File: config.mk
export PLATFORM = ihp-sg13g2
export DESIGN_NAME = reminder_time_setter
export DESIGN_NICKNAME = d
export VERILOG_FILES = /design/src/rtl/reminder_time_setter.sv
export SDC_FILE = /design/constraint.sdc
export NUM_CORES = 1
export LEC_CHECK = 0
export BUFFER_PORTS_ARGS = -buffer_cell sg13g2_buf_2
export CAP_MARGIN = 25
export CORE_MARGIN = 20
export CORE_UTILIZATION = 55
export DETAILED_ROUTE_END_ITERATION = 8
export MAX_ROUTING_LAYER = Metal4
export PLACE_DENSITY = 0.77
export SLEW_MARGIN = 10
export SYNTH_ARGS = -nofsm -noshare
export SYNTH_HDL_FRONTEND = slang
export SYNTH_SLANG_ARGS = --single-unit
File: constraint.sdc
create_clock -name Clk -period 1.17 [get_ports Clk]
set_input_delay 0.234 -clock Clk [delete_from_list [all_inputs] [get_ports Clk]]
set_output_delay 0.234 -clock Clk [all_outputs]
set_load 0.005 [all_outputs]
File: src/rtl/reminder_time_setter.sv
// reminder_time_setter: edit FSM that sets and commits a reminder time (hour, then minute).
// Ports:
//   Clk, Rst            clock and synchronous active-low reset
//   Enter/Up/Down_pulse one-cycle button events
//   Work_hour/Work_min  value being edited
//   Edit_hour/Edit_min  current edit field
//   Alarm_hour/Alarm_min/Alarm_valid  committed reminder time
//   Commit_pulse        one-cycle strobe on commit
module reminder_time_setter #(
    parameter int TIMEOUT_CYCLES = 1000,
    parameter int CNT_W          = 16
) (
    input  logic       Clk,
    input  logic       Rst,
    input  logic       Enter_pulse,
    input  logic       Up_pulse,
    input  logic       Down_pulse,
    output logic [4:0] Work_hour,
    output logic [5:0] Work_min,
    output logic       Edit_hour,
    output logic       Edit_min,
    output logic [4:0] Alarm_hour,
    output logic [5:0] Alarm_min,
    output logic       Alarm_valid,
    output logic       Commit_pulse
);
    typedef enum logic [1:0] {S_Idle, S_SetHour, S_SetMin} state_t;

    localparam logic [CNT_W-1:0] TERM = CNT_W'(TIMEOUT_CYCLES - 1);

    state_t           state_q, state_d;
    logic [CNT_W-1:0] cnt_q, cnt_d;
    logic [4:0]       work_hour_q, work_hour_d, alarm_hour_q, alarm_hour_d;
    logic [5:0]       work_min_q, work_min_d, alarm_min_q, alarm_min_d;
    logic             alarm_valid_q, alarm_valid_d, commit_q, commit_d;
    logic             ev, up, dn, expired;

    // Enter masks Up/Down; Up+Down together changes nothing but still counts as activity
    assign ev      = Enter_pulse | Up_pulse | Down_pulse;
    assign up      = Up_pulse & ~Down_pulse & ~Enter_pulse;
    assign dn      = Down_pulse & ~Up_pulse & ~Enter_pulse;
    assign expired = ~ev && (cnt_q == TERM);

    always_comb begin
        state_d       = state_q;
        cnt_d         = '0;
        work_hour_d   = work_hour_q;
        work_min_d    = work_min_q;
        alarm_hour_d  = alarm_hour_q;
        alarm_min_d   = alarm_min_q;
        alarm_valid_d = alarm_valid_q;
        commit_d      = 1'b0;
        case (state_q)
            S_Idle: if (Enter_pulse) begin
                state_d     = S_SetHour;
                work_hour_d = alarm_hour_q;
                work_min_d  = alarm_min_q;
            end
            S_SetHour: begin
                cnt_d       = ev ? '0 : cnt_q + 1'b1;
                work_hour_d = up ? (work_hour_q == 5'd23 ? 5'd0 : work_hour_q + 5'd1) :
                              dn ? (work_hour_q == 5'd0 ? 5'd23 : work_hour_q - 5'd1) : work_hour_q;
                state_d     = Enter_pulse ? S_SetMin : expired ? S_Idle : S_SetHour;
            end
            S_SetMin: begin
                cnt_d      = ev ? '0 : cnt_q + 1'b1;
                work_min_d = up ? (work_min_q == 6'd59 ? 6'd0 : work_min_q + 6'd1) :
                             dn ? (work_min_q == 6'd0 ? 6'd59 : work_min_q - 6'd1) : work_min_q;
                state_d    = (Enter_pulse || expired) ? S_Idle : S_SetMin;
                if (Enter_pulse) begin
                    alarm_hour_d  = work_hour_q;
                    alarm_min_d   = work_min_q;
                    alarm_valid_d = 1'b1;
                    commit_d      = 1'b1;
                end
            end
            default: state_d = S_Idle;
        endcase
        // leaving an edit state always leaves the counter at zero
        if (state_d == S_Idle) cnt_d = '0;
    end

    always_ff @(posedge Clk) begin
        if (!Rst) begin
            state_q       <= S_Idle;
            cnt_q         <= '0;
            work_hour_q   <= '0;
            work_min_q    <= '0;
            alarm_hour_q  <= '0;
            alarm_min_q   <= '0;
            alarm_valid_q <= 1'b0;
            commit_q      <= 1'b0;
        end else begin
            state_q       <= state_d;
            cnt_q         <= cnt_d;
            work_hour_q   <= work_hour_d;
            work_min_q    <= work_min_d;
            alarm_hour_q  <= alarm_hour_d;
            alarm_min_q   <= alarm_min_d;
            alarm_valid_q <= alarm_valid_d;
            commit_q      <= commit_d;
        end
    end

    assign Work_hour    = work_hour_q;
    assign Work_min     = work_min_q;
    assign Edit_hour    = (state_q == S_SetHour);
    assign Edit_min     = (state_q == S_SetMin);
    assign Alarm_hour   = alarm_hour_q;
    assign Alarm_min    = alarm_min_q;
    assign Alarm_valid  = alarm_valid_q;
    assign Commit_pulse = commit_q;
endmodule

Word level (Yosys, flattened, before mapping)
Cells that the tools add are included.
{"block": "word_totals", "ff_bits": 42, "rom_bits": 0, "input_bits": 5, "memories": 0, "word_cells": 65, "latchBits": 0, "out_inout_bits": 26, "mem_bits_rw": 0}
{"block": "op_classes", "add_sub_neg": 5, "multipliers": 0, "eq_ne": 8, "magnitude_cmp": 0, "muxes": 18, "n_div": 0, "bitwise_logic": 12, "shifts": 0, "n_reduce_logical": 14}
{"cell": "two-way mux 6 bit", "n": 5}
{"cell": "two-way mux 5 bit", "n": 5}
{"cell": "adder 16 x 1 -> 16 bit, second input constant", "n": 1}
{"cell": "equality test 16 x 10 -> 1 bit, second input constant", "n": 1}
{"cell": "one-hot mux 6 bit (2 select lines)", "n": 1}
{"cell": "one-hot mux 5 bit (2 select lines)", "n": 1}
{"cell": "adder 6 x 1 -> 6 bit, second input constant", "n": 1}
{"cell": "equality test 6 bit, second input constant", "n": 1}
{"cell": "logical NOT 6 bit", "n": 1}
{"cell": "two-way mux 2 bit", "n": 3}
{"cell": "!= test 3 x 1 -> 1 bit, second input constant", "n": 2}
{"cell": "NOT 1 bit", "n": 6}
{"cell": "one-hot mux 2 bit (3 select lines)", "n": 1}
{"cell": "AND reduction 3 bit", "n": 2}
{"cell": "subtractor 6 x 1 -> 6 bit, second input constant", "n": 1}
{"cell": "adder 5 x 1 -> 5 bit, second input constant", "n": 1}
{"cell": "equality test 5 bit, second input constant", "n": 1}
{"cell": "logical NOT 5 bit", "n": 1}
{"cell": "subtractor 5 x 1 -> 5 bit, second input constant", "n": 1}
{"cell": "bitwise AND 1 bit", "n": 4}
{"cell": "logical NOT 2 bit", "n": 2}
{"cell": "AND reduction 2 bit", "n": 2}
{"cell": "nonzero test 2 bit", "n": 2}
{"cell": "OR reduction 4 bit", "n": 1}
{"cell": "other kinds (8)", "n": 10}

Logic depth before layout (Yosys ltp)
Gate-level depths: netlist (run 1).
{"block": "depth", "word_depth": 9, "ltp_mapped": 7, "depth_no_buf": 6}

Worst setup path after synthesis (run 1)
OpenSTA, ideal clock, no wires.
{"block": "synth_timing", "path_type": "flip-flop to flip-flop", "start": "reg cnt_q[0]", "end": "reg cnt_q[15]", "period_less_slack_ns": 1.067, "setup_slack_ns": 0.103, "setup_time_ns": 0.120, "path_buffers": 2, "required_ns": 1.050, "arrival_time_ns": 0.947, "stages_incl_launch_ff": 8, "path_cell_list": "dfrbpq_1 > and3_1 > buf_4 > and4_1 > buf_8 > nand4_1 > xor2_1 > nor2_2"}
{"block": "synth_between", "elab_chain_cells": 7, "elab_cells_between_ends": 10, "cone_classes": "1 x add/sub; 1 x eq/ne; 4 x mux; 4 x reduce/logical"}
{"element": "from (decl)", "line": "32", "text": "logic [CNT_W-1:0] cnt_q, cnt_d;"}
{"element": "from (signal assigned)", "line": "95", "text": "cnt_q <= cnt_d;"}
{"element": "equality test 16 x 10 -> 1 bit", "line": "42", "text": "assign expired = ~ev && (cnt_q == TERM);"}
{"element": "logical AND 1 bit", "line": "42"}
{"element": "two-way mux 1 bit or logical OR 1 bit (tied branches)", "line": "63, 69"}
{"element": "two-way mux 2 bit (on tied branches)", "line": "63, 69"}
{"element": "one-hot mux 2 bit (3 select lines)", "line": "53", "text": "case (state_q)"}
{"element": "logical NOT 2 bit", "line": "80", "text": "if (state_d == S_Idle) cnt_d = '0;"}
{"element": "OR reduction 4 bit (no source line)"}
Several ways; a longest one is shown, not always the timed one.
A chain may end at the register's enable or synchronous reset.

Final worst setup path (run 1)
{"block": "layout_timing", "start": "reg work_min_q[1], in the netlist Work_min[1]", "end": "reg work_min_q[5], in the netlist Work_min[5]"}
{"block": "layout_between", "elab_chain_cells": 5, "elab_cells_between_ends": 9, "cone_classes": "2 x add/sub; 1 x eq/ne; 5 x mux; 1 x reduce/logical"}
{"element": "from (decl)", "line": "34", "text": "logic [5:0] work_min_q, work_min_d, alarm_min_q, alarm_min_d;"}
{"element": "from (signal assigned)", "line": "97", "text": "work_min_q <= work_min_d;"}
{"element": "subtractor 6 x 1 -> 6 bit or logical NOT 6 bit (tied branches)", "line": "68", "text": "dn ? (work_min_q == 6'd0 ? 6'd59 : work_min_q - 6'd1) : work_min_q;"}
{"element": "two-way mux 6 bit (2 in a row)", "line": "68"}
{"element": "two-way mux 6 bit (*)", "line": "67", "text": "work_min_d = up ? (work_min_q == 6'd59 ? 6'd0 : work_min_q + 6'd1) :"}
{"element": "one-hot mux 6 bit (2 select lines) (*)", "line": "53"}
Mark *: on every way between the ends. The rest lies on a longest branch, timed or not. The select of a mux whose other input is x is not followed.

==> run summary, run 1 <==
The worst setup path is launched from a flip-flop. The count of synthesis-stage warnings from yosys is 1. TritonCTS built the clock tree.

After global routing, the most crowded layer is Metal2. The number of DRC violations after detailed routing was 0; the net count of the finished layout was 419. Registers take 2060 um2.

The total track usage is 9.81%, and the final sum of negative setup slack is 0 ns. The run gives 36 as the unique cell type count in the Yosys netlist. The multi-input combinational cell area is 2250 um2, and the area inside the core boundary is 7890 um2. For the number of well-tap cells placed, the log shows 0. The tools report the gate count after technology mapping as 299. Setup violations remaining at the end of the flow were counted as 0. Critical path launch point: Work_min[1].

Detailed placement ended at an HPWL of 6670 um. The number of synthesized register bits came out at 42. Averaged over all synthesized cells, the footprint is 15.3 um2. The number of clock buffers inserted by TritonCTS was 9; the post-detailed-route wirelength per cell was 20.9 um. Once the floorplan was initialized, standard cells occupied 57.9% of the core.

CTS saw 42 sinks. The smallest clock period supported by the final layout is computed as 1.09 ns. The run gives 0.00296 W as the overall power. The die area is 17200 um2, and the overflow left after global routing is 0.

The latest clock arrival within the worst-skew pair is 0.24 ns. The final weighted congestion of routability-driven global placement was 0.582. The Metal3 layer usage reported by global route was 9.80%. The logs give 0 for the final number of hold-violating endpoints and 1.19 ns for the data arrival time of the critical path.

The quantity of I/O buffers inserted on ports was 30. The startpoint identified for the worst hold timing path is Rst. The first global-routing pass estimated 13900 um of wire. The worst setup path is of the flip-flop to flip-flop kind.

The Metal3 wire length came out at 3570 um. Of the synthesized area, sequential elements account for 45.1%. The count of H-tree levels built during CTS is 3. The die is 131 um wide. Metal2 usage in global routing: 19.4%. For this block, the via count after detailed routing is 2426.

The flow ran to the end, and the final reports show no timing, DRC or antenna violations. The largest net degree at the start of global routing is 9, and the leakage power of the design is 164 nW. The largest vdd supply drop was 0.00934 V; the ratio of total power to cell area was 538 nW/um2.

The data required time of the worst path is 1.26 ns. At the pin with the least slew margin, the transition time is 0.212 ns. The kind of end point of the critical path was a flip-flop. The min-delay analysis places its worst path in the category input port to flip-flop. For the total length of routed wires, the log shows 8730 um. The max capacitance violation total was 0; the number of nets with antenna violations after detailed routing was 0.

The pre-antenna-repair detailed-routing pass consisted of 4 iterations. The number of antenna diodes is 0, and the clock tree skew after final layout is 0.00994 ns. Pin placement for this block handled 31 I/O pins.

The logs give 0 for the number of max-fanout violations in the final report and 4560 um2 for the post-synthesis cell area. Row generation in the floorplan step produced 23 rows. Based on the critical path, the design can be clocked at up to 915 MHz. Cells with a size suffix above 1 make up 15.1% of the layout. The die height works out to 131 um. For this run, global-route usage on Metal4 was measured as 0.245%. The post-synthesis to final-layout area growth works out to 20.7%. The max-slew violation count came out at 0. Fill cells in the final layout number 428. The tools report the clock tree root buffer cell as buf_4.

Number of vias per cell: 5.80. The worst slew margin relative to its limit came out at 91.5%. The number of antenna violations at the first check in global routing came out at 0. For the total routed wire length on the Metal2 layer, the log shows 4610 um. Detailed router's first-iteration violation count: 132. The maximum fanout along the worst path came out at 8.

The via count of the first global-routing pass was 2352. Clock-pin slew was measured on the worst setup and hold paths at 0.05 ns. In the finished design, the share of the clock period the worst path needs comes to 93.4%. In this run the deepest clock path goes through 2 buffers.

Summed over all nets, wire length on Metal4 after detailed routing comes to 555 um. The start of the worst register-to-register path was Work_min[1]. The most used flip-flop cell after synthesis is dfrbpq_1.
## power breakdown
group | total, W | switching [W] | internal (W)
clock | 0.000650 | 0.000352 | 0.000298
sequential | 0.00201 | 0.0000257 | 0.00198
combinational | 0.000304 | 0.000185 | 0.000119
## worst max-delay path: stages, from the launching register on
cell and delay [ns]:
dfrbpq_1 0.26, nand4_1 0.20, mux2_1 0.19, or2_1 0.08
nand3_1 0.07, a221oi_1 0.15
## cell type report
type	count	area share (%)
clock buffer	9	2.37
inverter	14	1.45
tie	42	5.54
timing repair buffer	79	11.8
clock inverter	6	0.593
multi-input combinational	226	40.9
sequential	42	37.4
## layout by cell type, fill, tap and decap left out, types with 5 or more instances in the layout
| cell | n |
|---|---|
| or2_1 | 7 |
| nand2_1 | 20 |
| buf_1 | 38 |
| nor2_1 | 36 |
| a221oi_1 | 7 |
| o21ai_1 | 20 |
| buf_2 | 41 |
| dfrbpq_1 | 40 |
| and3_1 | 8 |
| xor2_1 | 12 |
| nand3_1 | 21 |
| a21oi_1 | 27 |
| inv_1 | 18 |
| nor4_1 | 6 |
| nor3_1 | 8 |
| buf_4 | 9 |
| tiehi | 42 |
| nand4_1 | 11 |
| nor2b_1 | 5 |
## synthesized netlist by cell type, types with 4 or more instances
| cell | instances | area [um2] |
|---|---|---|
| or2_1 | 7 | 63.5 |
| nand2b_1 | 4 | 36.3 |
| xnor2_1 | 4 | 58.1 |
| buf_1 | 10 | 72.6 |
| a221oi_1 | 7 | 102 |
| a22oi_1 | 4 | 43.4 |
| xor2_1 | 12 | 174 |
| dfrbpq_1 | 42 | 2060 |
| o21ai_1 | 20 | 181 |
| nor2b_1 | 5 | 45.4 |
| nor2_1 | 36 | 261 |
| nor4_1 | 6 | 65.3 |
| nor3_1 | 8 | 72.6 |
| nand4_1 | 11 | 120 |
| nand3_1 | 21 | 191 |
| and2_1 | 4 | 36.3 |
| a21oi_1 | 27 | 245 |
| nand2_1 | 20 | 145 |
| inv_1 | 13 | 70.8 |
| and3_1 | 8 | 102 |
## logic make-up (layout without fill, tap and decap cells)
logic type	Yosys count	in the layout	share of synthesized area (%)
AND/OR/NAND/NOR	146	146	29.6
AO/OA/AOI/OAI	61	61	13.4
flip-flops	42	42	45.1
buffers and inverters	30	108	5.49
XOR/XNOR	16	16	5.09
multiplexers	3	3	1.19
other	1	42	0.159
## metrics by stage
step	area [um2]	util [%]	setup WS, ns	hold slack [ns]	cells
2_1_floorplan	4860	-	0.103	0.267	340
4_1_cts	5480	69.5	0.0186	0.198	416
3_5_place_dp	5320	67.4	-0.00631	0.298	401
3_3_place_gp	5320	67.4	0.0000634	0.283	401
5_1_grt	5510	69.8	-0.00570	0.186	418
6_report	5510	69.8	0.0770	0.204	418
## flip-flops by register name (all words and copies together) (netlist names)
name	flops
Alarm_min	6
Work_hour	5
state_q	2
Alarm_hour	5
Work_min	6
Alarm_valid	1
Commit_pulse	1
cnt_q	16
## routing by layer
layer | share of wire (%) | up-vias
Metal4 | 6.4 | 0
Metal2 | 53 | 1051
Metal1 | - | 1274
Metal3 | 41 | 101
Metal5 | 0 | -
## final timing paths
| check | end | slack [ns] | depth (start not counted) |
|---|---|---|---|
| hold / removal | state_q[1] | 0.20 | 2 |
| hold reg to reg | cnt_q[0] | 0.31 | 1 |
| setup / recovery | Work_min[5] | 0.08 | 5 |
| setup reg to reg | Work_min[5] | 0.08 | 5 |
## repair_timing
item                                   4_1_cts  5_1_grt
hold buffers                                 0        0
setup buffers                                0        2
gates resized for setup                      2        4
endpoints found under the hold margin        0        0
pin swaps                                    0        1
setup endpoints to repair                    1        8
Power figures use the tool's default switching activity.
==> inputs of run 2 (changes only) <==
CELL_PAD_IN_SITES_DETAIL_PLACEMENT = 1   (was unset)
CELL_PAD_IN_SITES_GLOBAL_PLACEMENT = 1   (was unset)
CORE_UTILIZATION = 46   (was 55)
CTS_CLUSTER_DIAMETER = 40   (was unset)
PLACE_DENSITY = unset   (was 0.77)
PLACE_DENSITY_LB_ADDON = 0.1   (was unset)
==> run summary, run 2 (same netlist as run 1, synthesis figures left out) <==
The flow ran to the end, and the final reports show no timing, DRC or antenna violations. The post-detailed-route wirelength per cell is 23.7 um (+13%), and the site row count is 25 (+8.7%). The share of the clock period used by the worst path is 95.8% (+2.4 points).

The post-layout minimum cycle time is 1.12 ns (+0.0276 ns), and the latest clock arrival within the worst-skew pair is 0.23 ns (about the same). TritonCTS built the clock tree. STA classifies the critical path startpoint as a flip-flop.

The biggest cell delay along the critical path works out to 0.23 ns (-0.03 ns). The count of final setup violators was 0 (unchanged). The logs give 0 (unchanged) for the overflow left after global routing and 2533 (+7.7%) for the via count of the first global-routing pass. The quantity of I/O buffers inserted on ports is 30 (unchanged), and the data arrival time of the critical path is 1.22 ns (+0.03 ns). The vias after detailed routing was 2446 (+0.82%). Number of vias per cell: 5.74 (-1.1%). The startpoint identified for the worst register-to-register timing path is state_q[0]. The run gives 0 (unchanged) as the number of DRC violations after detailed routing.

Transition time at the pin with the least slew margin: 0.273 ns (+0.0613 ns). For the achievable clock frequency, the log shows 892 MHz (-2.5%). The register ranked first by flip-flop count is cnt_q. The utilization after layout was 60.1% (-9.7 points). The class of the most critical hold timing path was input port to flip-flop.

The total buffers and inverters traversed by the critical path was 2 (+2). The max capacitance violation total is 0 (unchanged), and the layout cell share with drive strength beyond 1 is 16.0% (+0.89 points). The tools report the end of the worst hold path as Work_min[5]. The tools report the worst slew margin relative to its limit as 89.1% (-2.4 points).

Top cell family by delay on the critical path: buffers and inverters. The total length of routed wires is 10100 um (+16%). The half-perimeter wire length after detailed placement was 7690 um (+15%). Minimum hold slack: 0.233 ns (+0.0293 ns).

The maximum clock path buffer count is 2 (unchanged). For the number of filler cells placed in the layout, the log shows 676 (+58%). Traced cell by cell, the critical path runs through nand2b_1, buf_1, buf_1, a221oi_1, a221oi_1. Instance count along the most critical hold path: 3 (+1). For the worst-case setup margin in the final layout, the log shows 0.0494 ns (-0.0276 ns). The tools report the first-pass iteration count of the detailed router as 4 (unchanged).

The total routed wire length on the Metal2 layer was 5750 um (+25%); the number of max-fanout violations in the final report was 0 (unchanged). Capturing point of the worst reg2reg path: Work_min[5]. The first-pass GRT wire length is 15700 um (+13%).

The width of the die works out to 140 um (+6.5%). The top cell types in the final layout, fill and taps aside, are buf_1, tiehi, dfrbpq_1, buf_2, nor2_1. Number of well-tap cells placed: 0 (unchanged). The final sum of negative setup slack came out at 0 ns (unchanged). The setup slack at placement is -0.0584 ns (-0.0521 ns), and the detailed router's first-iteration violation count is 105 (-20%). The run gives 262 um (-53%) as the length of routed Metal4 wiring.

The run gives 0 (unchanged) as the number of nets with antenna violations after detailed routing. The startpoint identified for the worst hold timing path is Rst. The largest vdd supply drop was 0.0118 V (+27%); the data required time of the worst path was 1.27 ns (about the same).

The tools report the total clock sinks as 42 (unchanged). For the net count of the finished layout, the log shows 427 (+1.9%). The leakage power of the design was 213 nW (+30%). The run gives 48.6% (-9.3 points) as the initial standard-cell utilization of the core.

The number of flip-flops under the largest register name is 16 (unchanged). The total track usage was 9.82% (about the same); the die height was 140 um (+6.5%). The maximum fanout along the worst path works out to 7 (-1). The worst reg-to-reg path cell count works out to 5 (unchanged). The clock edge transition at the registers on the reported setup and hold paths works out to 0.05 ns (about the same).

Relative to the synthesized area, the layout overhead comes to 23.6%. The slowest stage of the critical path is the dfrbpq_2 cell. Most common library cell in the layout ignoring fill and taps: buf_1. Critical path launch point: state_q[0]. The clock tree skew after final layout was 0.00965 ns (-0.000295 ns). The final number of hold-violating endpoints is 0 (unchanged).

Clock tree root buffer cell: buf_4. The run gives 0.05 ns (-0.03 ns) as the reg-to-reg setup timing slack. The kind of end point of the critical path was a flip-flop. The critical path class is flip-flop to flip-flop. For the final non-filler cell area, the log shows 5640 um2 (+2.4%). The final weighted congestion of routability-driven global placement came out at 0.584 (+0.36%).

The number of antenna violations at the first check in global routing was 0 (unchanged); the largest net degree at the start of global routing was 9 (unchanged). The tools report the max-slew violation count as 0 (unchanged). The run gives 31 (unchanged) as the total I/O pin count. The logs give 3 (unchanged) for the count of H-tree levels built during CTS and 19500 um2 (+13%) for the die area.

The number of antenna diodes is 0 (unchanged), and the Metal3 wire length is 4080 um (+14%). The number of clock buffers inserted by TritonCTS was 9 (unchanged); the ratio of total power to cell area was 532 nW/um2 (-1.1%). The area inside the core boundary is 9390 um2 (+19%), and the placed cell area is 5360 um2 (+0.89%).
==> run 2: changes by cell type in the layout (fill, tap and decap cells not counted), sizes merged <==
cell | previous run | this run
buf | 88 | 96
==> run 2: metal layers <==
layer / GRT usage, % / share of wire [%] / vias up
Metal4: 0 / 2.6 / 0
Metal1: - / - / 1295
Metal5: - / 0 / -
Metal3: 10.1 / 40 / 47
Metal2: 19.3 / 57 / 1104
==> run 2: report_power, final <==
group          internal (W)  total [W]  switching (W)
logic              0.000133   0.000331       0.000198
clock network      0.000299   0.000657       0.000358
registers           0.00198    0.00201      0.0000292
==> run 2: what timing repair did <==
item | 4_1_cts | 5_1_grt
setup endpoints to repair | 5 | 37
gates resized for setup | 1 | 12
setup buffers | 1 | 7
pin swaps | 0 | 2
hold buffers | 0 | 0
==> run 2: area by class of cell <==
cell class	instances	area, um2	share of cell area [%]
Clock buffer	9	131	2.32
Sequential cell	42	2060	36.6
Multi-Input combinational cell	226	2270	40.3
Inverter	14	79.8	1.42
Tie cell	42	305	5.40
Clock inverter	6	32.7	0.579
Timing Repair Buffer	87	758	13.4
==> run 2: metrics by stage <==
step | total power (W) | cells
floorplan | 0.00222 | 340
global placement | 0.00234 | 403
detailed placement | 0.00235 | 403
CTS | 0.00300 | 419
global route | 0.00310 | 426
finish | 0.00300 | 426
==> run 2: worst max path at each step <==
stage / slack (ns) / to / depth (start not counted)
CTS: 0.02 / Edit_min / 4
finish: 0.05 / Work_min[5] / 5
global placement: -0.06 / Work_hour[3] / 6
detailed placement: -0.06 / Work_hour[3] / 6
global route: -0.004 / Work_hour[3] / 6
floorplan: 0.10 / cnt_q[15] / 7
==> run 2: worst min-delay path: stages <==
cell and delay (ns):
buf_2 0.11, o21ai_1 0.06, a221oi_1 0.03
==> inputs of run 3 (changes only) <==
CORE_ASPECT_RATIO = 0.9   (was unset)
==> run summary, run 3 (same netlist as run 1, synthesis figures left out) <==
Biggest cell delay along the critical path: 0.22 ns (about the same). The tools report the total I/O pin count as 31 (unchanged). The first-pass iteration count of the detailed router was 4 (unchanged). Number of flip-flops under the largest register name: 16 (unchanged).

The class of the most critical hold timing path is input port to flip-flop. The count of final setup violators was 0 (unchanged); the width of the die was 145 um (+3.9%). For the achievable clock frequency, the log shows 914 MHz (+2.5%). The overflow left after global routing is 0 (unchanged), and the data arrival time of the critical path is 1.21 ns (about the same).

The run gives 220 nW (+3.0%) as the leakage power of the design. The run finished with clean final reports. The count of H-tree levels built during CTS is 3 (unchanged), and the number of DRC violations after detailed routing is 0 (unchanged). The logs give 0 (unchanged) for the final number of hold-violating endpoints and 0 (unchanged) for the number of max-fanout violations in the final report. Setup repair after global routing left no endpoint under its margin. The maximum fanout along the worst path came out at 4 (-3). Data required time of the worst path: 1.28 ns (about the same). Transition time at the pin with the least slew margin: 0.232 ns (-0.0411 ns). Final sum of negative setup slack: 0 ns (unchanged).

The slowest stage of the critical path is the dfrbpq_1 cell. For the initial standard-cell utilization of the core, the log shows 48.1% (-0.53 points). The half-perimeter wire length after detailed placement came out at 7440 um (-3.3%). The quantity of I/O buffers inserted on ports was 30 (unchanged); the die height was 134 um (-3.7%).

The setup path with the least slack is of type flip-flop to flip-flop. STA classifies the critical path startpoint as a flip-flop. The largest net degree at the start of global routing was 9 (unchanged); the number of well-tap cells placed was 0 (unchanged). The latest clock arrival within the worst-skew pair was 0.24 ns (about the same). The tools report the final weighted congestion of routability-driven global placement as 0.639 (+9.3%). The library cells used most frequently in the layout, excluding fill and tap cells, are tiehi, dfrbpq_1, buf_2, buf_1, nor2_1. The detailed router's first-iteration violation count was 94 (-10%). Compared with the post-synthesis result, the final layout area differs by 21.8%. Layout cell share with drive strength beyond 1: 15.2% (-0.72 points). The signal on the critical path passes through and2_2, nand4_1, mux2_1, or4_1, nand3_1.

TritonCTS built the clock tree. The via count of the first global-routing pass was 2538 (+0.20%). The ratio of total power to cell area was 537 nW/um2 (+0.97%); the number of vias per cell was 5.75 (+0.10%).

The run gives 19500 um2 (about the same) as the die area. The net count of the finished layout came out at 421 (-1.4%). The library cell used most frequently in the layout, excluding fill and tap cells, is tiehi. The run gives 0.221 ns (-0.0123 ns) as the minimum hold slack. For the total track usage, the log shows 9.80% (-0.025 points). The tools report the total clock sinks as 42 (unchanged). The total buffers and inverters traversed by the critical path was 0 (-2); the total length of routed wires was 9740 um (-3.5%). The clock edge transition at the registers on the reported setup and hold paths was 0.05 ns (about the same). The number of antenna diodes is 0 (unchanged). The tools report the vias after detailed routing as 2414 (-1.3%). Register ranked first by flip-flop count: cnt_q. The number of nets with antenna violations after detailed routing was 0 (unchanged). The tools report the max capacitance violation total as 0 (unchanged).

The site row count came out at 24 (-4.0%). The tools report the maximum clock path buffer count as 2 (unchanged). The post-detailed-route wirelength per cell was 23.2 um (-2.1%).

The kind of end point of the critical path was a flip-flop. Largest vdd supply drop: 0.00464 V (-61%). The logs give 15500 um (-1.6%) for the first-pass GRT wire length and 0 (unchanged) for the max-slew violation count. The run gives 9490 um2 (+1.1%) as the area inside the core boundary. Grouping stages by cell kind, the critical path spends the most delay in simple AND/OR/NAND/NOR gates. The post-layout minimum cycle time was 1.09 ns (-0.0270 ns); the number of clock buffers inserted by TritonCTS was 9 (unchanged). Share of the clock period used by the worst path: 93.5% (-2.3 points).

Clock tree skew after final layout: 0.00842 ns (-0.00123 ns). For the worst slew margin relative to its limit, the log shows 90.7% (+1.6 points). The tools report the clock tree root buffer cell as buf_4.

The run gives 0 (unchanged) as the number of antenna violations at the first check in global routing.
-- run 3: layout make-up --
class                   instances  area [um2]
fillers                       703        3940
multi-input cells             226        2260
flip-flops and latches         42        2060
repair buffers                 81         689
tie cells                      42         305
clock buffers                   9         131
inverters                      14        78.0
clock inverters                 6        32.7
-- run 3: through the flow --
| step | utilization (%) | total power (W) | cells | cell area (um2) | setup WS (ns) |
|---|---|---|---|---|---|
| finish | 58.5 | 0.00298 | 420 | 5560 | 0.0764 |
| global route | 58.5 | 0.00309 | 420 | 5560 | 0.00346 |
| CTS | 57.8 | 0.00299 | 415 | 5490 | 0.0141 |
| detailed placement | 56.1 | 0.00234 | 400 | 5330 | -0.0343 |
| global placement | 56.1 | 0.00233 | 400 | 5330 | 0.0169 |
| floorplan | - | 0.00222 | 340 | 4860 | 0.103 |
-- run 3: path summary, 6_finish.rpt --
path	start	endpoint	slack (ns)	cells after the start
min	Rst	state_q[1]	0.22	2
max	Work_hour[1]	Work_hour[4]	0.08	5
min reg2reg	Alarm_valid	Alarm_valid	0.30	2
max reg2reg	Work_hour[1]	Work_hour[4]	0.08	5
-- run 3: layer usage --
layer	track usage (%)	vias up	wire length (um)
Metal5	-	-	0
Metal2	17.5	1097	5150
Metal1	-	1280	-
Metal3	11.3	37	4390
Metal4	0	0	195
-- run 3: power breakdown --
part / total [W] / internal, W / switching [W]
combinational: 0.000310 / 0.000122 / 0.000188
clock: 0.000664 / 0.000299 / 0.000365
sequential: 0.00201 / 0.00198 / 0.0000297
total: 0.00298 / 0.00240 / 0.000582
-- run 3: timing repair --
item,in CTS,in global routing
gates resized for setup,0,6
setup buffers,0,5
setup endpoints to repair,0,31
hold buffers,0,0
